This design was run with a modified .lib file in place of the original IHP SG13G2 PDK's. Gate delays, capacitances and power were changed (see the excerpt below), so these are not the results of the original IHP SG13G2. The PDK's .lef, .gds and wire RC files are unchanged.

### config.mk
export PLATFORM = ihp-sg13g2
export DESIGN_NAME = cam_capture_flat
export DESIGN_NICKNAME = d
export VERILOG_FILES = /design/src/rtl/cam_capture_pkg.sv /design/src/rtl/cam_capture_if.sv /design/src/rtl/cam_sync.sv /design/src/rtl/cam_capture.sv /design/src/flat_wrapper.sv
export SDC_FILE = /design/constraint.sdc
export NUM_CORES = 1
export LEC_CHECK = 0
export BUFFER_PORTS_ARGS = -buffer_cell sg13g2_buf_2
export CAP_MARGIN = 0
export CORE_UTILIZATION = 40
export DETAILED_ROUTE_END_ITERATION = 8
export HOLD_SLACK_MARGIN = 0.06
export LIB_FILES = /design/modified/sg13g2_stdcell_typ_1p20V_25C.lib
export SETUP_SLACK_MARGIN = 0.1
export SLEW_MARGIN = 20
export SYNTH_ARGS = -nofsm -noshare
export SYNTH_HDL_FRONTEND = slang
export SYNTH_HIERARCHICAL = 1
export SYNTH_SLANG_ARGS = --single-unit
### constraint.sdc
create_clock -name clk -period 3.2 [get_ports clk]
set_input_delay 0 -clock clk [delete_from_list [all_inputs] [get_ports clk]]
set_output_delay 0 -clock clk [all_outputs]
set_load 0.005 [all_outputs]
### src/rtl/cam_capture_pkg.sv
// Shared image parameters for the camera capture and processing stages.
// Holds frame geometry, decimation factor, buffer widths and FSM encodings.
package cam_capture_pkg;

  localparam int unsigned cam_in_cols  = 640;
  localparam int unsigned cam_in_rows  = 480;
  localparam int unsigned img_cols     = 80;
  localparam int unsigned img_rows     = 60;
  localparam int unsigned img_dec      = 8;
  localparam int unsigned img_dec_bits = $clog2(img_dec);
  localparam int unsigned nb_img_pxls  = 13;
  localparam int unsigned nb_buf       = 12;

  typedef logic [1:0] state_t;

  localparam state_t S_IDLE   = 2'd0;
  localparam state_t S_VSYNC  = 2'd1;
  localparam state_t S_ACTIVE = 2'd2;

endpackage

### src/rtl/cam_capture_if.sv
// Camera byte stream plus frame-buffer write port of the capture stage.
// master drives the camera side and reads writes back; slave is the capture block.
interface cam_capture_if;
  import cam_capture_pkg::*;

  logic                   cap_en;
  logic                   cam_pclk;
  logic                   cam_vsync;
  logic                   cam_href;
  logic [7:0]             cam_data;
  logic                   cap_we;
  logic [nb_img_pxls-1:0] cap_addr;
  logic [nb_buf-1:0]      cap_pxl;
  logic                   frame_done;

  modport master (
    output cap_en, cam_pclk, cam_vsync, cam_href, cam_data,
    input  cap_we, cap_addr, cap_pxl, frame_done
  );

  modport slave (
    input  cap_en, cam_pclk, cam_vsync, cam_href, cam_data,
    output cap_we, cap_addr, cap_pxl, frame_done
  );

endinterface

### src/rtl/cam_sync.sv
// Two-flop synchroniser for the camera pins plus pclk/vsync/href edge detection.
// Data travels with pclk so it is aligned to the detected pclk rise.
module cam_sync (
  input  logic       clk,
  input  logic       rst,
  input  logic       pclk_i,
  input  logic       vsync_i,
  input  logic       href_i,
  input  logic [7:0] data_i,
  output logic       pclk_rise_o,
  output logic       vsync_o,
  output logic       vsync_rise_o,
  output logic       vsync_fall_o,
  output logic       href_o,
  output logic       href_fall_o,
  output logic [7:0] data_o
);

  logic [10:0] meta_q;
  logic [10:0] sync_q;
  logic [2:0]  prev_q;

  always_ff @(posedge clk or negedge rst) begin
    if (!rst) begin
      meta_q <= '0;
      sync_q <= '0;
      prev_q <= '0;
    end else begin
      meta_q <= {pclk_i, vsync_i, href_i, data_i};
      sync_q <= meta_q;
      prev_q <= sync_q[10:8];
    end
  end

  assign vsync_o      = sync_q[9];
  assign href_o       = sync_q[8];
  assign data_o       = sync_q[7:0];
  assign pclk_rise_o  =  sync_q[10] & ~prev_q[2];
  assign vsync_rise_o =  sync_q[9]  & ~prev_q[1];
  assign vsync_fall_o = ~sync_q[9]  &  prev_q[1];
  assign href_fall_o  = ~sync_q[8]  &  prev_q[0];

endmodule

### src/rtl/cam_capture.sv
// Captures an RGB565 camera frame, decimates 8x8 and writes RGB444 pixels
// to a frame buffer at sequential addresses.
module cam_capture
  import cam_capture_pkg::*;
#(
  parameter int unsigned c_in_cols     = cam_in_cols,
  parameter int unsigned c_in_rows     = cam_in_rows,
  parameter int unsigned c_img_cols    = img_cols,
  parameter int unsigned c_img_rows    = img_rows,
  parameter int unsigned c_nb_img_pxls = nb_img_pxls,
  parameter int unsigned c_nb_buf      = nb_buf
) (
  input logic          clk,
  input logic          rst,
  cam_capture_if.slave bus
);

  localparam int unsigned ColW  = $clog2(c_in_cols);
  localparam int unsigned LineW = $clog2(c_in_rows);
  localparam logic [ColW-1:0]          ColMax  = ColW'(c_in_cols - 1);
  localparam logic [LineW-1:0]         LineMax = LineW'(c_in_rows - 1);
  localparam logic [c_nb_img_pxls-1:0] AddrMax = c_nb_img_pxls'(c_img_cols * c_img_rows - 1);

  logic       pclk_rise, vsync_s, vsync_rise, vsync_fall, href_s, href_fall;
  logic [7:0] data_s;

  cam_sync u_sync (
    .clk          (clk),
    .rst          (rst),
    .pclk_i       (bus.cam_pclk),
    .vsync_i      (bus.cam_vsync),
    .href_i       (bus.cam_href),
    .data_i       (bus.cam_data),
    .pclk_rise_o  (pclk_rise),
    .vsync_o      (vsync_s),
    .vsync_rise_o (vsync_rise),
    .vsync_fall_o (vsync_fall),
    .href_o       (href_s),
    .href_fall_o  (href_fall),
    .data_o       (data_s)
  );

  state_t                   state_q, state_d;
  logic [ColW-1:0]          col_q;
  logic [LineW-1:0]         line_q;
  logic                     tog_q;
  logic [6:0]               byte1_q;
  logic [c_nb_img_pxls-1:0] addr_q;
  logic                     we_q;
  logic [c_nb_buf-1:0]      pxl_q;
  logic                     done_q;
  logic                     active, enter, byte_en, store;

  always_comb begin
    state_d = state_q;
    case (state_q)
      S_IDLE:   if (bus.cap_en && vsync_s) state_d = S_VSYNC;
      S_VSYNC:  if (vsync_fall) state_d = S_ACTIVE;
      S_ACTIVE: if (vsync_rise) state_d = bus.cap_en ? S_VSYNC : S_IDLE;
      default:  state_d = S_IDLE;
    endcase
  end

  assign active  = (state_q == S_ACTIVE);
  assign enter   = (state_q == S_VSYNC) && vsync_fall;
  assign byte_en = active && pclk_rise && href_s;
  // Second byte of a pixel on a column and line that survive 8x8 decimation.
  assign store   = byte_en && tog_q && (col_q[img_dec_bits-1:0] == '0) &&
                   (line_q[img_dec_bits-1:0] == '0) && (addr_q <= AddrMax);

  always_ff @(posedge clk or negedge rst) begin
    if (!rst) begin
      state_q <= S_IDLE;
      col_q   <= '0;
      line_q  <= '0;
      tog_q   <= 1'b0;
      byte1_q <= '0;
      addr_q  <= '0;
      we_q    <= 1'b0;
      pxl_q   <= '0;
      done_q  <= 1'b0;
    end else begin
      state_q <= state_d;
      we_q    <= store;
      done_q  <= active && vsync_rise;
      if (store) pxl_q <= {byte1_q, data_s[7], data_s[4:1]};
      if (enter) begin
        col_q  <= '0;
        line_q <= '0;
        tog_q  <= 1'b0;
        addr_q <= '0;
      end else begin
        // Address advances in the write cycle so cap_addr matches cap_we.
        if (we_q) addr_q <= addr_q + 1'b1;
        if (active && href_fall) begin
          col_q <= '0;
          tog_q <= 1'b0;
          if (line_q != LineMax) line_q <= line_q + 1'b1;
        end else if (byte_en) begin
          tog_q <= ~tog_q;
          if (!tog_q) byte1_q <= {data_s[7:4], data_s[2:0]};
          else if (col_q != ColMax) col_q <= col_q + 1'b1;
        end
      end
    end
  end

  assign bus.cap_we     = we_q;
  assign bus.cap_addr   = addr_q;
  assign bus.cap_pxl    = pxl_q;
  assign bus.frame_done = done_q;

endmodule

### src/flat_wrapper.sv
// flat-port wrapper written by rule: the top's interface ports become plain ports
module cam_capture_flat import cam_capture_pkg::*;
#(
  parameter int unsigned c_in_cols     = cam_in_cols,
  parameter int unsigned c_in_rows     = cam_in_rows,
  parameter int unsigned c_img_cols    = img_cols,
  parameter int unsigned c_img_rows    = img_rows,
  parameter int unsigned c_nb_img_pxls = nb_img_pxls,
  parameter int unsigned c_nb_buf      = nb_buf
)
  (clk, rst, bus_cap_en, bus_cam_pclk, bus_cam_vsync, bus_cam_href, bus_cam_data, bus_cap_we, bus_cap_addr, bus_cap_pxl, bus_frame_done);
  cam_capture_if bus_i ();
  input logic clk;
  input logic rst;
  input wire logic [$bits(bus_i.cap_en)-1:0] bus_cap_en;
  input wire logic [$bits(bus_i.cam_pclk)-1:0] bus_cam_pclk;
  input wire logic [$bits(bus_i.cam_vsync)-1:0] bus_cam_vsync;
  input wire logic [$bits(bus_i.cam_href)-1:0] bus_cam_href;
  input wire logic [$bits(bus_i.cam_data)-1:0] bus_cam_data;
  output wire logic [$bits(bus_i.cap_we)-1:0] bus_cap_we;
  output wire logic [$bits(bus_i.cap_addr)-1:0] bus_cap_addr;
  output wire logic [$bits(bus_i.cap_pxl)-1:0] bus_cap_pxl;
  output wire logic [$bits(bus_i.frame_done)-1:0] bus_frame_done;
  assign bus_i.cap_en = bus_cap_en;
  assign bus_i.cam_pclk = bus_cam_pclk;
  assign bus_i.cam_vsync = bus_cam_vsync;
  assign bus_i.cam_href = bus_cam_href;
  assign bus_i.cam_data = bus_cam_data;
  assign bus_cap_we = bus_i.cap_we;
  assign bus_cap_addr = bus_i.cap_addr;
  assign bus_cap_pxl = bus_i.cap_pxl;
  assign bus_frame_done = bus_i.frame_done;
  cam_capture #(.c_in_cols(c_in_cols), .c_in_rows(c_in_rows), .c_img_cols(c_img_cols), .c_img_rows(c_img_rows), .c_nb_img_pxls(c_nb_img_pxls), .c_nb_buf(c_nb_buf)) u_core (.clk(clk), .rst(rst), .bus(bus_i));
endmodule
### ihp-sg13g2_excerpts/config.mk
# Excerpt of ihp-sg13g2/config.mk
# A value set with ?= is a default, which the design's own settings replace.
export DONT_USE_CELLS += \
sg13g2_lgcp_1 \
sg13g2_sighold \
sg13g2_slgcp_1 \
sg13g2_dfrbp_2
export IO_PLACER_V ?= Metal2
export IO_PLACER_H ?= Metal3
export CORE_MARGIN ?= 17.5
export PLACE_DENSITY ?= 0.65
export MIN_ROUTING_LAYER    ?= Metal2
export MAX_ROUTING_LAYER    ?= Metal5
### ihp-sg13g2_excerpts/tech.lef
# Excerpt of ihp-sg13g2/lef/sg13g2_tech.lef
LAYER Metal2
  TYPE ROUTING ;
  DIRECTION VERTICAL ;
  PITCH 0.48 ;
  WIDTH 0.20 ;
END Metal2
LAYER Metal3
  TYPE ROUTING ;
  DIRECTION HORIZONTAL ;
  PITCH 0.42 ;
  WIDTH 0.20 ;
END Metal3
LAYER Metal4
  TYPE ROUTING ;
  DIRECTION VERTICAL ;
  PITCH 0.48 ;
  WIDTH 0.20 ;
END Metal4
LAYER Metal5
  TYPE ROUTING ;
  DIRECTION HORIZONTAL ;
  PITCH 0.42 ;
  WIDTH 0.20 ;
END Metal5
# Excerpt of ihp-sg13g2/lef/sg13g2_stdcell.lef
SITE CoreSite
  CLASS CORE ;
  SIZE 0.48 BY 3.78 ;
END CoreSite
### ihp-sg13g2_excerpts/setRC.tcl
# Excerpt of ihp-sg13g2/setRC.tcl
# Resistance in kohm and capacitance in pF, per um of wire. Final timing uses extracted values instead.
set_layer_rc -layer Metal2 -resistance 2.53519E-03 -capacitance 1.69121E-04
set_layer_rc -layer Metal3 -resistance 1.54329E-03 -capacitance 1.82832E-04
set_layer_rc -layer Metal4 -resistance 6.31424E-04 -capacitance 1.66454E-04
set_layer_rc -layer Metal5 -resistance 6.84051E-04 -capacitance 8.57431E-05
set_wire_rc -signal -resistance 2.07259E-03 -capacitance 1.73072E-04
set_wire_rc -clock -resistance 2.48603E-03 -capacitance 1.44812E-04
### ihp-sg13g2_excerpts/modified/cells.lib
/* modified .lib: these are not the original PDK's values */
/* Excerpt of the modified library that the flow read. Cells: for some kinds of gate, the type with
   the most total area after synthesis of run 1. It also covers part of the worst setup path after
   layout of run 1. Delay tables are given for some arcs of that path, cut to the rows and columns
   near its slews and loads. Of an arc's conditions, only those that set its delay on the path are
   kept. Further tables are examples, with their first few index points only. Everything else is
   left out. */
/* /design/modified/sg13g2_stdcell_typ_1p20V_25C.lib (modified) */
library (sg13g2_stdcell_typ_1p20V_25C) {
  delay_model : table_lookup;
  capacitive_load_unit (1,pf);
  leakage_power_unit : "1pW";
  time_unit : "1ns";
  voltage_unit : "1V";
  nom_voltage : 1.2;
  power_lut_template (POWER_7x7ds1) {
    variable_1 : input_transition_time;
    variable_2 : total_output_net_capacitance;
  }
  lu_table_template (TIMING_DELAY_7x7ds1) {
    variable_1 : input_net_transition;
    variable_2 : total_output_net_capacitance;
  }
  power_lut_template (passive_POWER_7x1ds1) {
    variable_1 : input_transition_time;
  }
  cell (sg13g2_a21oi_1) {
    area : 9.072;
    cell_leakage_power : 130.504;
    pin (Y) {
      direction : "output";
      function : "!((A1*A2)+B1)";
      max_capacitance : 0.3;
      timing () {
        related_pin : "A1";
        timing_sense : negative_unate;
        timing_type : combinational;
        cell_rise (TIMING_DELAY_7x7ds1) {
          index_1 ("0.0186, 0.0966, 0.174");
          index_2 ("0.001, 0.0234");
          values ( \
            "0.0867839, 0.330601", \
            "0.134398, 0.39065", \
            "0.160463, 0.441136" \
          );
        }
      }
    }
    pin (A1) {
      direction : "input";
      capacitance : 0.00271253;
    }
    pin (A2) {
      direction : "input";
      capacitance : 0.00274454;
    }
    pin (B1) {
      direction : "input";
      capacitance : 0.00259046;
    }
  }
  cell (sg13g2_and2_1) {
    area : 9.072;
    cell_leakage_power : 114.216;
    pin (X) {
      direction : "output";
      function : "(A*B)";
      max_capacitance : 0.3;
      timing () {
        related_pin : "A";
        timing_sense : positive_unate;
        timing_type : combinational;
        cell_rise (TIMING_DELAY_7x7ds1) {
          index_1 ("0.0186, 0.0966");
          index_2 ("0.001, 0.0234, 0.039");
          values ( \
            "0.0861867, 0.175607, 0.232421", \
            "0.128033, 0.218719, 0.275434" \
          );
        }
      }
    }
    pin (A) {
      direction : "input";
      capacitance : 0.00193235;
    }
    pin (B) {
      direction : "input";
      capacitance : 0.00192745;
    }
  }
  cell (sg13g2_buf_1) {
    area : 7.2576;
    cell_leakage_power : 157.753;
    pin (X) {
      direction : "output";
      function : "A";
      max_capacitance : 0.3;
      timing () {
        related_pin : "A";
        timing_sense : positive_unate;
        timing_type : combinational;
        cell_rise (TIMING_DELAY_7x7ds1) {
          index_1 ("0.6408, 1.263");
          index_2 ("0.0234, 0.039");
          values ( \
            "0.291339, 0.341777", \
            "0.368751, 0.419098" \
          );
        }
      }
    }
    pin (A) {
      direction : "input";
      capacitance : 0.00226339;
    }
  }
  cell (sg13g2_dfrbpq_1) {
    area : 48.9888;
    cell_leakage_power : 607.514;
    pin (Q) {
      direction : "output";
      function : "IQ";
      max_capacitance : 0.3;
      timing () {
        related_pin : "CLK";
        timing_sense : non_unate;
        timing_type : rising_edge;
        cell_rise (TIMING_DELAY_7x7ds1) {
          index_1 ("0.0186, 0.0966, 0.174");
          index_2 ("0.001, 0.0234");
          values ( \
            "0.167254, 0.237065", \
            "0.207455, 0.277881", \
            "0.234921, 0.305218" \
          );
        }
      }
    }
    pin (CLK) {
      direction : "input";
      capacitance : 0.00213265;
      internal_power () {
        rise_power (passive_POWER_7x1ds1) {
          index_1 ("0.0186, 0.0966, 0.174");
          values ( \
            "0.0132562, 0.0127926, 0.0128243" \
          );
        }
      }
    }
    pin (D) {
      direction : "input";
      capacitance : 0.00109311;
    }
    pin (RESET_B) {
      direction : "input";
      capacitance : 0.00391673;
    }
    ff (IQ,IQN) {
      clear : "RESET_B'";
      clocked_on : "CLK";
      next_state : "D";
    }
  }
  cell (sg13g2_inv_1) {
    area : 5.4432;
    cell_leakage_power : 76.8639;
    pin (Y) {
      direction : "output";
      function : "!(A)";
      max_capacitance : 0.3;
      timing () {
        related_pin : "A";
        timing_sense : negative_unate;
        timing_type : combinational;
        cell_rise (TIMING_DELAY_7x7ds1) {
          index_1 ("0.0186, 0.0966, 0.174");
          index_2 ("0.001, 0.0234, 0.039");
          values ( \
            "0.0421576, 0.174039, 0.262681", \
            "0.0816585, 0.261127, 0.353301", \
            "0.101392, 0.330112, 0.433036" \
          );
        }
      }
    }
    pin (A) {
      direction : "input";
      capacitance : 0.00312552;
    }
  }
  cell (sg13g2_mux2_1) {
    area : 18.144;
    cell_leakage_power : 270.973;
    pin (X) {
      direction : "output";
      function : "(!S*A0)+(S*A1)";
      max_capacitance : 0.3;
      internal_power () {
        related_pin : "S";
        rise_power (POWER_7x7ds1) {
          index_1 ("0.0186, 0.0966, 0.174");
          index_2 ("0.001, 0.0234");
          values ( \
            "0.0142505, 0.0148481", \
            "0.0141071, 0.0146744", \
            "0.0140581, 0.0145142" \
          );
        }
      }
    }
    pin (A0) {
      direction : "input";
      capacitance : 0.00205761;
    }
    pin (A1) {
      direction : "input";
      capacitance : 0.00213461;
    }
    pin (S) {
      direction : "input";
      capacitance : 0.00373723;
    }
  }
  cell (sg13g2_mux2_2) {
    area : 19.9584;
    pin (X) {
      direction : "output";
      function : "(!S*A0)+(S*A1)";
      max_capacitance : 0.6;
      timing () {
        related_pin : "S";
        timing_sense : negative_unate;
        timing_type : combinational;
        when : "(A0 * !A1)";
        cell_fall (TIMING_DELAY_7x7ds1) {
          index_1 ("0.0966, 0.174");
          index_2 ("0.001, 0.0468");
          values ( \
            "0.241646, 0.340204", \
            "0.26828, 0.366595" \
          );
        }
      }
    }
    pin (A0) {
      direction : "input";
      capacitance : 0.00205134;
    }
    pin (A1) {
      direction : "input";
      capacitance : 0.0021277;
    }
    pin (S) {
      direction : "input";
      capacitance : 0.00373121;
    }
  }
  cell (sg13g2_nand2_2) {
    area : 10.8864;
    pin (Y) {
      direction : "output";
      function : "!(A*B)";
      max_capacitance : 0.6;
      timing () {
        related_pin : "A";
        timing_sense : negative_unate;
        timing_type : combinational;
        cell_fall (TIMING_DELAY_7x7ds1) {
          index_1 ("0.174, 0.3294, 0.6408");
          index_2 ("0.001, 0.0468");
          values ( \
            "0.0659007, 0.224369", \
            "0.0832057, 0.286035", \
            "0.108282, 0.377937" \
          );
        }
      }
    }
    pin (A) {
      direction : "input";
      capacitance : 0.00419372;
    }
    pin (B) {
      direction : "input";
      capacitance : 0.00428485;
    }
  }
  cell (sg13g2_nand3_1) {
    area : 9.072;
    cell_leakage_power : 77.5945;
    pin (Y) {
      direction : "output";
      function : "!(A*B*C)";
      max_capacitance : 0.3;
    }
    pin (A) {
      direction : "input";
      capacitance : 0.00215983;
    }
    pin (B) {
      direction : "input";
      capacitance : 0.00225712;
    }
    pin (C) {
      direction : "input";
      capacitance : 0.00223438;
    }
  }
  cell (sg13g2_nor2_1) {
    area : 7.2576;
    cell_leakage_power : 85.4112;
    pin (Y) {
      direction : "output";
      function : "!(A+B)";
      max_capacitance : 0.3;
      internal_power () {
        related_pin : "B";
        rise_power (POWER_7x7ds1) {
          index_1 ("0.0186, 0.0966");
          index_2 ("0.001, 0.0234");
          values ( \
            "0.00304878, 0.00361903", \
            "0.00293493, 0.00327331" \
          );
        }
      }
    }
    pin (A) {
      direction : "input";
      capacitance : 0.00243254;
    }
    pin (B) {
      direction : "input";
      capacitance : 0.00233525;
    }
  }
  cell (sg13g2_nor2b_2) {
    area : 12.7008;
    pin (Y) {
      direction : "output";
      function : "!(A+!B_N)";
      max_capacitance : 0.6;
      timing () {
        related_pin : "B_N";
        timing_sense : positive_unate;
        timing_type : combinational;
        cell_rise (TIMING_DELAY_7x7ds1) {
          index_1 ("0.0186, 0.0966, 0.174");
          index_2 ("0.001, 0.0468");
          values ( \
            "0.162614, 0.442943", \
            "0.241329, 0.521903", \
            "0.293588, 0.575804" \
          );
        }
      }
    }
    pin (A) {
      direction : "input";
      capacitance : 0.00453732;
    }
    pin (B_N) {
      direction : "input";
      capacitance : 0.00214438;
    }
  }
  cell (sg13g2_nor4_2) {
    area : 21.7728;
    pin (Y) {
      direction : "output";
      function : "!(A+B+C+D)";
      max_capacitance : 0.6;
      timing () {
        related_pin : "B";
        timing_sense : negative_unate;
        timing_type : combinational;
        cell_rise (TIMING_DELAY_7x7ds1) {
          index_1 ("0.0186, 0.0966");
          index_2 ("0.001, 0.0468");
          values ( \
            "0.220252, 0.789103", \
            "0.272768, 0.84437" \
          );
        }
      }
    }
    pin (A) {
      direction : "input";
      capacitance : 0.0046071;
    }
    pin (B) {
      direction : "input";
      capacitance : 0.00457373;
    }
    pin (C) {
      direction : "input";
      capacitance : 0.00453765;
    }
    pin (D) {
      direction : "input";
      capacitance : 0.00442718;
    }
  }
  cell (sg13g2_o21ai_1) {
    area : 9.072;
    cell_leakage_power : 145.636;
    pin (Y) {
      direction : "output";
      function : "!((A1+A2)*B1)";
      max_capacitance : 0.3;
      timing () {
        related_pin : "A1";
        timing_sense : negative_unate;
        timing_type : combinational;
        cell_rise (TIMING_DELAY_7x7ds1) {
          index_1 ("0.0186, 0.0966");
          index_2 ("0.001, 0.0234");
          values ( \
            "0.098257, 0.328732", \
            "0.140162, 0.376367" \
          );
        }
      }
    }
    pin (A1) {
      direction : "input";
      capacitance : 0.00340527;
    }
    pin (A2) {
      direction : "input";
      capacitance : 0.00337401;
    }
    pin (B1) {
      direction : "input";
      capacitance : 0.00324173;
    }
  }
  cell (sg13g2_or3_1) {
    area : 12.7008;
    cell_leakage_power : 148.746;
    pin (X) {
      direction : "output";
      function : "(A+B+C)";
      max_capacitance : 0.3;
      timing () {
        related_pin : "A";
        timing_sense : positive_unate;
        timing_type : combinational;
        cell_rise (TIMING_DELAY_7x7ds1) {
          index_1 ("0.0186, 0.0966");
          index_2 ("0.001, 0.0234");
          values ( \
            "0.113619, 0.232667", \
            "0.185578, 0.30532" \
          );
        }
      }
    }
    pin (A) {
      direction : "input";
      capacitance : 0.00238669;
    }
    pin (B) {
      direction : "input";
      capacitance : 0.00232542;
    }
    pin (C) {
      direction : "input";
      capacitance : 0.00221083;
    }
  }
  cell (sg13g2_xnor2_1) {
    area : 14.5152;
    cell_leakage_power : 241.511;
    pin (Y) {
      direction : "output";
      function : "!(A^B)";
      max_capacitance : 0.3;
      timing () {
        related_pin : "A";
        timing_sense : non_unate;
        timing_type : combinational;
        cell_rise (TIMING_DELAY_7x7ds1) {
          index_1 ("0.0186, 0.0966, 0.174");
          index_2 ("0.001, 0.0234");
          values ( \
            "0.108248, 0.370966", \
            "0.163056, 0.43498", \
            "0.197104, 0.49027" \
          );
        }
      }
    }
    pin (A) {
      direction : "input";
      capacitance : 0.00573423;
    }
    pin (B) {
      direction : "input";
      capacitance : 0.00519008;
    }
  }
}
# results with the modified .lib
The excerpt's cells in the synthesized netlist of run 1
Cells by type: dfrbpq_1 (count 81, total area 3968.1 µm²); mux2_1 (count 20, total area 362.9 µm²); nor2_1 (count 24, total area 174.2 µm²); xnor2_1 (count 11, total area 159.7 µm²); a21oi_1 (count 14, total area 127.0 µm²); buf_1 (count 17, total area 123.4 µm²); nand3_1 (count 11, total area 99.8 µm²); o21ai_1 (count 11, total area 99.8 µm²); inv_1 (count 13, total area 70.8 µm²); and2_1 (count 7, total area 63.5 µm²); nor2b_2 (count 5, total area 63.5 µm²); or3_1 (count 5, total area 63.5 µm²); mux2_2 (count 3, total area 59.9 µm²); nor4_2 (count 2, total area 43.5 µm²); nand2_2 (count 1, total area 10.9 µm²); other types (16) (count 66, total area 711.2 µm²); total (count 291, total area 6201.6 µm²).

Worst setup path after layout of run 1, arc by arc
Loads are pin plus wire capacitance. Wire resistance can move a delay away from a plain table lookup.

Kind: register to register. Clock arrival at the launching flip-flop: 0.3911 ns.

Arcs: dfrbpq_1 (arc CLK -> Q, edge in and out rise -> rise, wire delay to the input 0.0000 ns, input transition 0.0402 ns, fanout 6, output load 0.0193 pF, arc delay 0.2353 ns, arrival at the output 0.6264 ns); nor2b_2 (arc B_N -> Y, edge in and out rise -> rise, wire delay to the input 0.0002 ns, input transition 0.0918 ns, fanout 4, output load 0.0162 pF, arc delay 0.3296 ns, arrival at the output 0.9562 ns); nand2_2 (arc A -> Y, edge in and out rise -> fall, wire delay to the input 0.0002 ns, input transition 0.1875 ns, fanout 2, output load 0.0117 pF, arc delay 0.1054 ns, arrival at the output 1.0617 ns); nor4_2 (arc B -> Y, edge in and out fall -> rise, wire delay to the input 0.0001 ns, input transition 0.0776 ns, fanout 8, output load 0.0398 pF, arc delay 0.7425 ns, arrival at the output 1.8044 ns); buf_1 (arc A -> X, edge in and out rise -> rise, wire delay to the input 0.0011 ns, input transition 0.7940 ns, fanout 6, output load 0.0293 pF, arc delay 0.3292 ns, arrival at the output 2.1346 ns); mux2_2 (arc S -> X, edge in and out rise -> fall, wire delay to the input 0.0003 ns, input transition 0.1535 ns, fanout 1, output load 0.0024 pF, arc delay 0.2642 ns, arrival at the output 2.3992 ns).

Arrival time: 2.3992 ns. Required time: 3.4654 ns. Slack: 1.0662 ns.

# results with the modified .lib
==> flow_summary_export.csv, run 1 <==
group,metric,value,unit
synth,synth_cells,291,
cts,postCtsHoldBufs,13,
routing,routed_via_density,5.95,
global_route,grt_use_total,0.0499,
finish,num-fill-cells,829,
cts,cts_tree,"built",
worst_setup_path,setup.worst_path.class,"reg -> reg",
floorplanning,coreArea,15000,µm²
routing,ant_nets,0,
worst_setup_path,worstSetupEndpointType,"flip-flop",
worst_setup_path,cp_max_fo,8,
power,clock_power_share,0.342,
worst_setup_path,cp_cell_sequence,"nor2b_2 -> nand2_2 -> nor4_2 -> buf_1 -> mux2_2",
routing,post-route-drc-count,0,
sta,slew_viol_final,0,
finish,areaGrowthSynthToFinish,17.1,%
cts,cts_buffers,17,
power,p_int,0.00267,W
sta,setup_viol,0,
worst_setup_path,cp.arrival,2.40,ns
cts,root_buffer,"buf_4",
global_route,gr-total-overflow,0,
cts,htree_levels,4,
routing,drt_wl_total,8700,µm
power,ir_worst_vdd,4.84,mV
synth,ys_seq_elements,81,
cts,cts.repair.resized,0,
run_status,status,"finished with violations",
cts,max-clock-path-buffers,2,
worst_setup_path,max_stage_delay,0.74,ns
power,p_leak,452,nW
cts,postCtsSetupRepairBufs,0,
global_route,grt_pass1_vias,2444,
finish,finalInstanceArea,7260,µm²
routing,wl_metal2,4490,µm
synth,syn-num-nets,305,
global_route,grt_max_degree,17,
synth,synth-main-ff-cell,"dfrbpq_1",
cts,clk_pin_slew,0.04,ns
routing,num_vias,2236,
finish,nets,377,
floorplanning,num_rows,32,
cts,cts.sinks,81,
placement,routabilityCongestion,0.480,
global_route,antenna_found_initial,0,
sta,finClkSkew,0.00701,ns
worst_setup_path,cp_slowest_cell,"nor4_2",
finish,drive_gt1_frac,0.186,
synth,synthesis.area,6200,µm²
synth,synthDistinctLibCells,31,
synth,avgSynthCellArea,21.3,µm²
sta,hold_slack,0.139,ns
sta,hold_viol,0,
sta,worstMarginPinSlew,0.794,ns
synth,yosysWarningCount,5,
routing,wl_metal3,4110,µm
power,p_switching,0.000347,W
placement,io_buffer_count,40,
cts,clk_latency,0.40,ns
floorplanning,die_w,160,µm
sta,setup_tns,0,ns
sta,max_slew_margin,0.683,
placement,dp.final_hpwl,6400,µm
worst_setup_path,path_buf_inv,1,
power,p_sw_frac,0.115,
sta,rsz0062_at_grt,"false",
routing,wl_metal4,102,µm
worst_setup_path,crit_path_start_kind,"flip-flop",
sta,fmax,0.469,GHz
sta,period_share,0.667,
flow_run,maxCapViolCount,0,
sta,drv_fanout,1,
floorplanning,dieArea,25400,µm²
worst_setup_path,critical_path.top_delay_family,"simple AND/OR/NAND/NOR gates",
floorplanning,nWellTaps,0,
synth,synth_seq_area_share,0.640,
finish,antenna_cells,0,
power,pwr-share-seq,0.598,
global_route,grt_pass1_wl,14700,µm
run_status,violations,"max-fanout violations",
placement,placed_cell_area,6550,µm²
worst_setup_path,crit_required,3.47,ns
floorplanning,die_h,160,µm
worst_hold_path,min_path_type,"in -> reg",
floorplanning,start_util,0.414,
floorplanning,ios,41,
routing,drtIter0Drc,170,
power,power_density,416,nW/µm²
power,pwr-share-comb,0.060,
sta,post-route-min-period,2.13,ns
routing,wl_per_cell,23.1,µm
routing,drt_pre_antenna_iters,4,
-- worst paths after layout --
| kind | start | depth (start not counted) | to | slack (ns) |
|---|---|---|---|---|
| max | u_core/state_q[1] | 5 | u_core/bus.cap_pxl[11] | 1.07 |
| min | bus_cam_data[6] | 2 | u_core/u_sync/meta_q[6] | 0.14 |
| max reg2reg | u_core/state_q[1] | 5 | u_core/bus.cap_pxl[11] | 1.07 |
| min reg2reg | u_core/u_sync/meta_q[3] | 0 | u_core/u_sync/sync_q[3] | 0.21 |
| max in group asynchronous | rst | 5 | u_core/line_q[4] | 2.15 |
| min in group asynchronous | rst | 2 | u_core/u_sync/meta_q[6] | 0.26 |
-- power groups by stage --
stage / Sequential, W / Combinational [W] / Clock [W]
floorplan: 0.00182 / 0.000117 / 0
global placement: 0.00183 / 0.000161 / 0
detailed placement: 0.00183 / 0.000164 / 0
CTS: 0.00181 / 0.000183 / 0.00105
global route: 0.00182 / 0.000200 / 0.00109
finish: 0.00181 / 0.000181 / 0.00103
-- worst register-to-register path: stages, from the launching register on --
cell and delay (ns):
dfrbpq_1 0.24, nor2b_2 0.33, nand2_2 0.11, nor4_2 0.74
buf_1 0.33, mux2_2 0.26
-- area by class of cell --
cell class,instances,area [µm²],share of cell area
flip-flops and latches,81,3970,0.546
multi-input cells,179,2020,0.278
repair buffers,71,706,0.0972
clock buffers,32,501,0.0690
inverters,13,70.8,0.00975
-- synth_stat cells, types with 2 or more instances --
cell type	number	share of area
nand3_1	11	0.016
nand3b_1	3	0.0061
o21ai_1	11	0.016
mux2_2	3	0.0097
nand2_1	12	0.014
mux2_1	20	0.059
nor2b_2	5	0.010
and4_1	2	0.0047
nand4_1	9	0.016
nor3_1	13	0.019
xnor2_1	11	0.026
xor2_1	4	0.0094
a21oi_1	14	0.020
nand2b_1	3	0.0044
nor2_1	24	0.028
buf_1	17	0.020
a21o_1	3	0.0061
inv_1	13	0.011
nor4_2	2	0.0070
and2_1	7	0.010
nor2b_1	3	0.0044
or4_1	2	0.0047
and3_1	2	0.0041
or3_1	5	0.010
nor3_2	2	0.0053
dfrbpq_1	81	0.64
nor4_1	5	0.0088
-- flip-flops by register name (all words and copies together), names as in the netlist, 3 cells and up --
name	cells
u_core/line_q	9
u_core/bus.cap_pxl	12
u_core/u_sync/meta_q	11
u_core/bus.cap_addr	13
u_core/u_sync/sync_q	11
u_core/byte1_q	7
u_core/u_sync/prev_q	3
u_core/col_q	10
-- kinds of logic (layout without fill, tap and decap cells) --
family | count (synthesis) | after routing | synth area share
multiplexers | 23 | 23 | 0.0682
XOR/XNOR | 15 | 15 | 0.0351
flip-flops | 81 | 81 | 0.640
AO/OA/AOI/OAI | 30 | 30 | 0.0468
buffers and inverters | 31 | 116 | 0.0351
AND/OR/NAND/NOR | 111 | 111 | 0.175
-- metal layers --
layer	vias to the layer above	global-route usage	share of wire
Metal2	993	0.119	0.52
Metal3	25	0.0841	0.47
Metal4	0	0.000354	0.012
Metal1	1218	-	-
Metal5	-	0	0
-- stage by stage --
| step | setup WS [ns] | power [W] | cells | util |
|---|---|---|---|---|
| finish | 1.07 | 0.00302 | 376 | 0.485 |
| global route | 0.833 | 0.00311 | 376 | 0.485 |
| CTS | 0.989 | 0.00304 | 376 | 0.485 |
| detailed placement | 1.01 | 0.00199 | 331 | 0.437 |
| global placement | 1.05 | 0.00199 | 331 | 0.437 |
| floorplan | 1.57 | 0.00193 | 291 | - |
-- cell usage in the layout (no fill, tap or decap), types with 2 or more instances in the layout --
master and n:
buf_1 33, nor3_2 2, o21ai_1 11, or3_1 5, xnor2_1 11, a21oi_1 14, or4_1 2, nand4_1 9
nand3_1 11, nor3_1 13, nand2_1 12, nor4_2 2, and4_1 2, xor2_1 4, nand2b_1 3, nor2b_1 3
buf_2 40, dfrbpq_1 81, and3_1 2, nor4_1 5, mux2_1 20, mux2_2 3, nand3b_1 3, buf_8 16
inv_1 13, a21o_1 3, and2_1 7, nor2_1 24, nor2b_2 5, dlygate4sd3_1 13
(Power assumes the default switching activity.)
==> run 2, diff against run 1 <==
==> constraint.sdc (replaced) <==
create_clock -name clk -period 1.9 [get_ports clk]
set_input_delay 0 -clock clk [delete_from_list [all_inputs] [get_ports clk]]
set_output_delay 0 -clock clk [all_outputs]
set_load 0.005 [all_outputs]
# results with the modified .lib
==> run 2 against run 1 <==
  * The run still ends with max-fanout violations unresolved
  * First-iteration DRC count decreased by 29%
  * Sequential cell count unchanged
  * Count of clock-buffer cells in the layout unchanged
  * Total power increased by 68%
  * Non-clock buffer count increased by 22
  * Register-to-register slack got worse by 0.91 ns
  * Cell area increased by 3.2%
  * Fmax increased by 22%
  * Sequential share of layout area decreased by 1.6 points
  * Critical path type unchanged
  * Largest cell class unchanged
  * Largest power group unchanged
==> flow_summary_export.csv, run 2 (synthesis results as in run 1) <==
group,metric,value,unit
cts,cts_buffers,17,
floorplanning,die_h,160,µm
finish,antenna_cells,0,
cts,htree_levels,4,
floorplanning,start_util,0.414,
sta,max_slew_margin,0.791,
finish,final_util,0.500,
cts,max-clock-path-buffers,2,
sta,hold_viol,0,
sta,fmax,0.573,GHz
finish,nets,399,
cts,root_buffer,"buf_4",
global_route,grt_pass1_vias,2426,
global_route,antenna_found_initial,0,
floorplanning,num_rows,32,
worst_setup_path,cp.arrival,2.01,ns
finish,layout_commonest_cell,"dfrbpq_1",
sta,rsz0062_at_grt,"true",
worst_setup_path,crit_path_start_kind,"flip-flop",
floorplanning,die_w,160,µm
routing,wl_metal4,221,µm
power,p_leak,446,nW
worst_setup_path,cp_max_fo,7,
worst_hold_path,min_path_type,"in -> reg",
finish,areaGrowthSynthToFinish,20.8,%
global_route,grt_max_degree,17,
sta,post-route-min-period,1.75,ns
finish,drive_gt1_frac,0.214,
routing,drt_pre_antenna_iters,4,
routing,drt_wl_total,9060,µm
placement,io_buffer_count,40,
routing,routed_via_density,5.74,
sta,finClkSkew,0.00429,ns
finish,num-fill-cells,829,
floorplanning,ios,41,
cts,clk_latency,0.39,ns
placement,routabilityCongestion,0.480,
routing,wl_metal2,4930,µm
run_status,status,"finished with violations",
routing,post-route-drc-count,0,
sta,hold_slack,0.144,ns
cts,clk_pin_slew,0.04,ns
run_status,violations,"max-fanout violations",
routing,drtIter0Drc,121,
finish,layout_common_cells,"dfrbpq_1, buf_1, buf_2",
routing,num_vias,2285,
global_route,grt_use_total,0.0505,
routing,highest_layer,"Metal4",
sta,drv_fanout,1,
cts,cts.sinks,81,
global_route,gr-total-overflow,0,
sta,slew_viol_final,0,
flow_run,maxCapViolCount,0,
placement,dp.final_hpwl,6490,µm
floorplanning,nWellTaps,0,
sta,period_share,0.919,
floorplanning,coreArea,15000,µm²
cts,cts_tree,"built",
sta,worstMarginPinSlew,0.524,ns
sta,setup_viol,0,
routing,ant_nets,0,
worst_setup_path,crit_required,2.16,ns
worst_setup_path,setup.worst_path.class,"reg -> reg",
worst_setup_path,worstSetupEndpointType,"flip-flop",
power,ir_worst_vdd,6.87,mV
power,power_density,679,nW/µm²
routing,wl_metal3,3910,µm
global_route,grt_pass1_wl,14900,µm
floorplanning,dieArea,25400,µm²
finish,largest_reg_flops,13,
routing,wl_per_cell,22.8,µm
run 2: path summary, 6_finish.rpt:
check | start | end | slack [ns] | cells after the start
max | u_core/bus.cap_addr[11] | u_core/bus.cap_pxl[1] | 0.15 | 6
min | bus_cam_data[5] | u_core/u_sync/meta_q[5] | 0.14 | 2
max reg2reg | u_core/bus.cap_addr[11] | u_core/bus.cap_pxl[1] | 0.15 | 6
min reg2reg | u_core/u_sync/meta_q[8] | u_core/u_sync/sync_q[8] | 0.21 | 0
max in group asynchronous | rst | u_core/col_q[4] | 0.96 | 5
min in group asynchronous | rst | u_core/u_sync/meta_q[6] | 0.29 | 2
run 2: area by class of cell:
cell class	count	area (µm²)	area share
repair buffers	93	894	0.119
inverters	13	70.8	0.00944
clock buffers	32	501	0.0668
flip-flops and latches	81	3970	0.530
multi-input cells	179	2050	0.274
run 2: what timing repair did:
action / in CTS / in global routing
gates resized for setup: 0 / 11
setup buffers: 0 / 11
hold buffers: 13 / 0
endpoints found under the hold margin: 26 / 0
setup endpoints to repair: 0 / 20
run 2: routing by layer:
layer / track usage / up-vias
Metal1: - / 1267
Metal2: 0.126 / 986
Metal3: 0.0815 / 32
Metal4: 0 / 0
Metal5: 0 / -
run 2: power breakdown:
group	internal (W)	switching, W
logic	0.000211	0.000109
registers	0.00298	0.0000640
clock network	0.00132	0.000396
total	0.00452	0.000569
run 2: critical path, cell delays in order (launching register included):
cell      delay [ns]
dfrbpq_2        0.22
nor3_2          0.19
a221oi_1        0.28
nor4_2          0.38
buf_4           0.23
buf_8           0.11
mux2_2          0.21
run 2: through the flow:
| stage | area (µm²) | power, W | worst slack [ns] | setup TNS (ns) | std cells |
|---|---|---|---|---|---|
| final | 7490 | 0.00509 | 0.154 | 0 | 398 |
| after floorplan | 6200 | 0.00326 | 0.268 | 0 | 291 |
| after detailed placement | 6650 | 0.00337 | 0.122 | 0 | 342 |
| after CTS | 7360 | 0.00511 | 0.106 | 0 | 387 |
| after global placement | 6650 | 0.00336 | 0.201 | 0 | 342 |
| after global routing | 7490 | 0.00524 | -0.0135 | -0.0216 | 398 |
==> run 3, diff against run 2 <==
--- a/config.mk
+++ b/config.mk
@@ -7,10 +7,13 @@
 export LEC_CHECK = 0
 export BUFFER_PORTS_ARGS = -buffer_cell sg13g2_buf_2
 export CAP_MARGIN = 0
+export CELL_PAD_IN_SITES_DETAIL_PLACEMENT = 1
+export CELL_PAD_IN_SITES_GLOBAL_PLACEMENT = 1
 export CORE_UTILIZATION = 40
 export DETAILED_ROUTE_END_ITERATION = 8
 export HOLD_SLACK_MARGIN = 0.06
 export LIB_FILES = /design/modified/sg13g2_stdcell_typ_1p20V_25C.lib
+export PLACE_DENSITY = 0.83
 export SETUP_SLACK_MARGIN = 0.1
 export SLEW_MARGIN = 20
 export SYNTH_ARGS = -nofsm -noshare
# results with the modified .lib
==> run 3 against run 2 <==
  * The flow still finishes with violations (max-fanout violations)
  * Critical path depth increased by 1
  * Worst setup slack worse by 0.081 ns
  * Die area is the same
  * Combinational power rose by 10%
  * Register-to-register slack worse by 0.08 ns
  * Largest cell class unchanged
  * Highest routed layer unchanged
==> flow_summary_export.csv, run 3 (synthesis results as in run 1) <==
group,metric,value,unit
cts,cts_buffers,17,
finish,antenna_cells,0,
floorplanning,start_util,0.414,
routing,routed_via_density,6.15,
global_route,use_metal2,0.164,
power,pwr-share-comb,0.069,
floorplanning,die_w,160,µm
worst_setup_path,cp_slowest_cell,"or3_1",
worst_hold_path,whs_endpoint,"u_core/u_sync/meta_q[3]",
power,ir_worst_vdd,14.5,mV
worst_setup_path,cp_cell_sequence,"nor2b_2 -> buf_2 -> nand2_2 -> or3_1 -> buf_1 -> nor4_2 -> mux2_1",
finish,areaGrowthSynthToFinish,22.9,%
global_route,grt_use_total,0.0585,
sta,post-route-min-period,1.83,ns
sta,fmax,0.547,GHz
power,p_switching,0.000610,W
cts,cts.sinks,81,
sta,hold_viol,0,
finish,drive_gt1_frac,0.236,
power,pwr-share-seq,0.596,
worst_setup_path,critical_path.top_delay_family,"simple AND/OR/NAND/NOR gates",
cts,root_buffer,"buf_4",
worst_setup_path,crit_required,2.16,ns
global_route,grt_pass1_wl,17100,µm
routing,wl_per_cell,28.0,µm
sta,max_slew_margin,0.786,
global_route,antenna_found_initial,0,
floorplanning,die_h,160,µm
sta,slew_viol_final,0,
power,p_leak,410,nW
power,p_sw_frac,0.119,
run_status,status,"finished with violations",
worst_setup_path,r2r-end,"u_core/col_q[6]",
floorplanning,num_rows,32,
routing,drtIter0Drc,142,
routing,drt_pre_antenna_iters,4,
sta,worstMarginPinSlew,0.535,ns
sta,period_share,0.962,
power,p_int,0.00452,W
finish,largest_reg_flops,13,
placement,io_buffer_count,40,
global_route,grt_max_degree,17,
worst_setup_path,worstSetupEndpointType,"flip-flop",
finish,num-fill-cells,948,
global_route,grt_busiest_layer,"Metal2",
worst_setup_path,regToRegSetupSlack,0.07,ns
routing,ant_nets,0,
global_route,gr-total-overflow,0,
sta,rsz0062_at_grt,"true",
flow_run,maxCapViolCount,0,
routing,num_vias,2503,
finish,layout_common_cells,"dfrbpq_1, buf_1, buf_2",
worst_setup_path,path_buf_inv,2,
finish,nets,408,
worst_hold_path,min_from,"bus_cam_data[3]",
cts,clk_latency,0.40,ns
sta,hold_slack,0.143,ns
global_route,use_metal4,0,
worst_hold_path,hold_depth,2,
power,power,0.00514,W
floorplanning,dieArea,25400,µm²
floorplanning,ios,41,
worst_setup_path,cp_max_fo,4,
worst_hold_path,min_path_type,"in -> reg",
worst_setup_path,max_stage_delay,0.34,ns
worst_setup_path,setup.worst_path.class,"reg -> reg",
global_route,grt_pass1_vias,2566,
cts,max-clock-path-buffers,2,
worst_setup_path,cp.arrival,2.09,ns
worst_setup_path,crit_path_start_kind,"flip-flop",
routing,drt_wl_total,11400,µm
sta,finClkSkew,0.00885,ns
worst_setup_path,r2r-start,"u_core/u_sync/sync_q[10]",
cts,clk_pin_slew,0.04,ns
run_status,violations,"max-fanout violations",
sta,drv_fanout,1,
floorplanning,coreArea,15000,µm²
placement,routabilityCongestion,0.482,
cts,htree_levels,4,
global_route,metal3_usage,0.0806,
cts,cts_tree,"built",
floorplanning,nWellTaps,0,
sta,setup_viol,0,
power,power_density,674,nW/µm²
placement,dp.final_hpwl,7330,µm
routing,post-route-drc-count,0,
worst_setup_path,reg2reg_depth,7,
finish,layout_commonest_cell,"dfrbpq_1",
power,clock_power_share,0.336,
run 3: changes by cell type in the layout (fill, tap and decap cells not counted), moves of 3 or more:
cell and delta:
buf_2 +4, buf_1 +4, nor3_1 -3, nor3_2 +3
run 3: worst max-delay path by stage:
stage                                  end                      from  depth (start not counted)
detailed placement  u_core/bus.cap_pxl[11]   u_core/bus.cap_addr[10]                          5
floorplan            u_core/bus.cap_pxl[3]  u_core/u_sync/sync_q[10]                          6
CTS                  u_core/bus.cap_pxl[7]  u_core/u_sync/sync_q[10]                          7
global placement    u_core/bus.cap_pxl[11]   u_core/bus.cap_addr[10]                          5
finish                     u_core/col_q[6]  u_core/u_sync/sync_q[10]                          7
global route               u_core/col_q[6]  u_core/u_sync/sync_q[10]                          7
run 3: worst register-to-register path, delay by kind of cell, from the launching register on:
| kind | cells | stage delay [ns] |
|---|---|---|
| buf+inv | 2 | 0.28 |
| simple gates | 4 | 0.95 |
| mux | 1 | 0.28 |
| flops | 1 | 0.21 |
run 3: per-stage QoR:
stage | cell area (µm²) | utilization | worst slack, ns | instances | TNS (ns)
global placement | 6640 | 0.443 | 0.220 | 342 | 0
CTS | 7390 | 0.493 | 0.0769 | 390 | 0
finish | 7620 | 0.509 | 0.0724 | 407 | 0
detailed placement | 6640 | 0.443 | 0.128 | 342 | 0
floorplan | 6200 | - | 0.268 | 291 | 0
global route | 7620 | 0.509 | -0.0149 | 407 | -0.0149
run 3: layout make-up:
type | count | area [µm²] | area share
Multi-Input combinational cell | 179 | 2090 | 0.274
Inverter | 13 | 70.8 | 0.00929
Sequential cell | 81 | 3980 | 0.522
Timing Repair Buffer | 102 | 983 | 0.129
Clock buffer | 32 | 501 | 0.0657
run 3: power by group through the flow:
stage	sequential [W]	clock, W	combinational, W
after floorplan	0.00306	0	0.000197
after detailed placement	0.00309	0	0.000293
after global placement	0.00308	0	0.000282
after CTS	0.00306	0.00175	0.000328
after global routing	0.00307	0.00183	0.000382
final	0.00306	0.00172	0.000352
run 3: metal layers:
metal,part of all wire,vias up,routed length [µm]
Metal3,0.37,31,4210
Metal5,0,-,0
Metal1,-,1289,-
Metal2,0.61,1183,6920
Metal4,0.022,0,249
run 3: repair_timing:
item                                    in CTS  in global routing
endpoints found under the setup margin      15                 33
hold endpoints to repair                    25                  0
setup buffers                                3                 17
resized for setup                            3                 21
pin swaps                                    2                  9
hold buffers                                13                  0
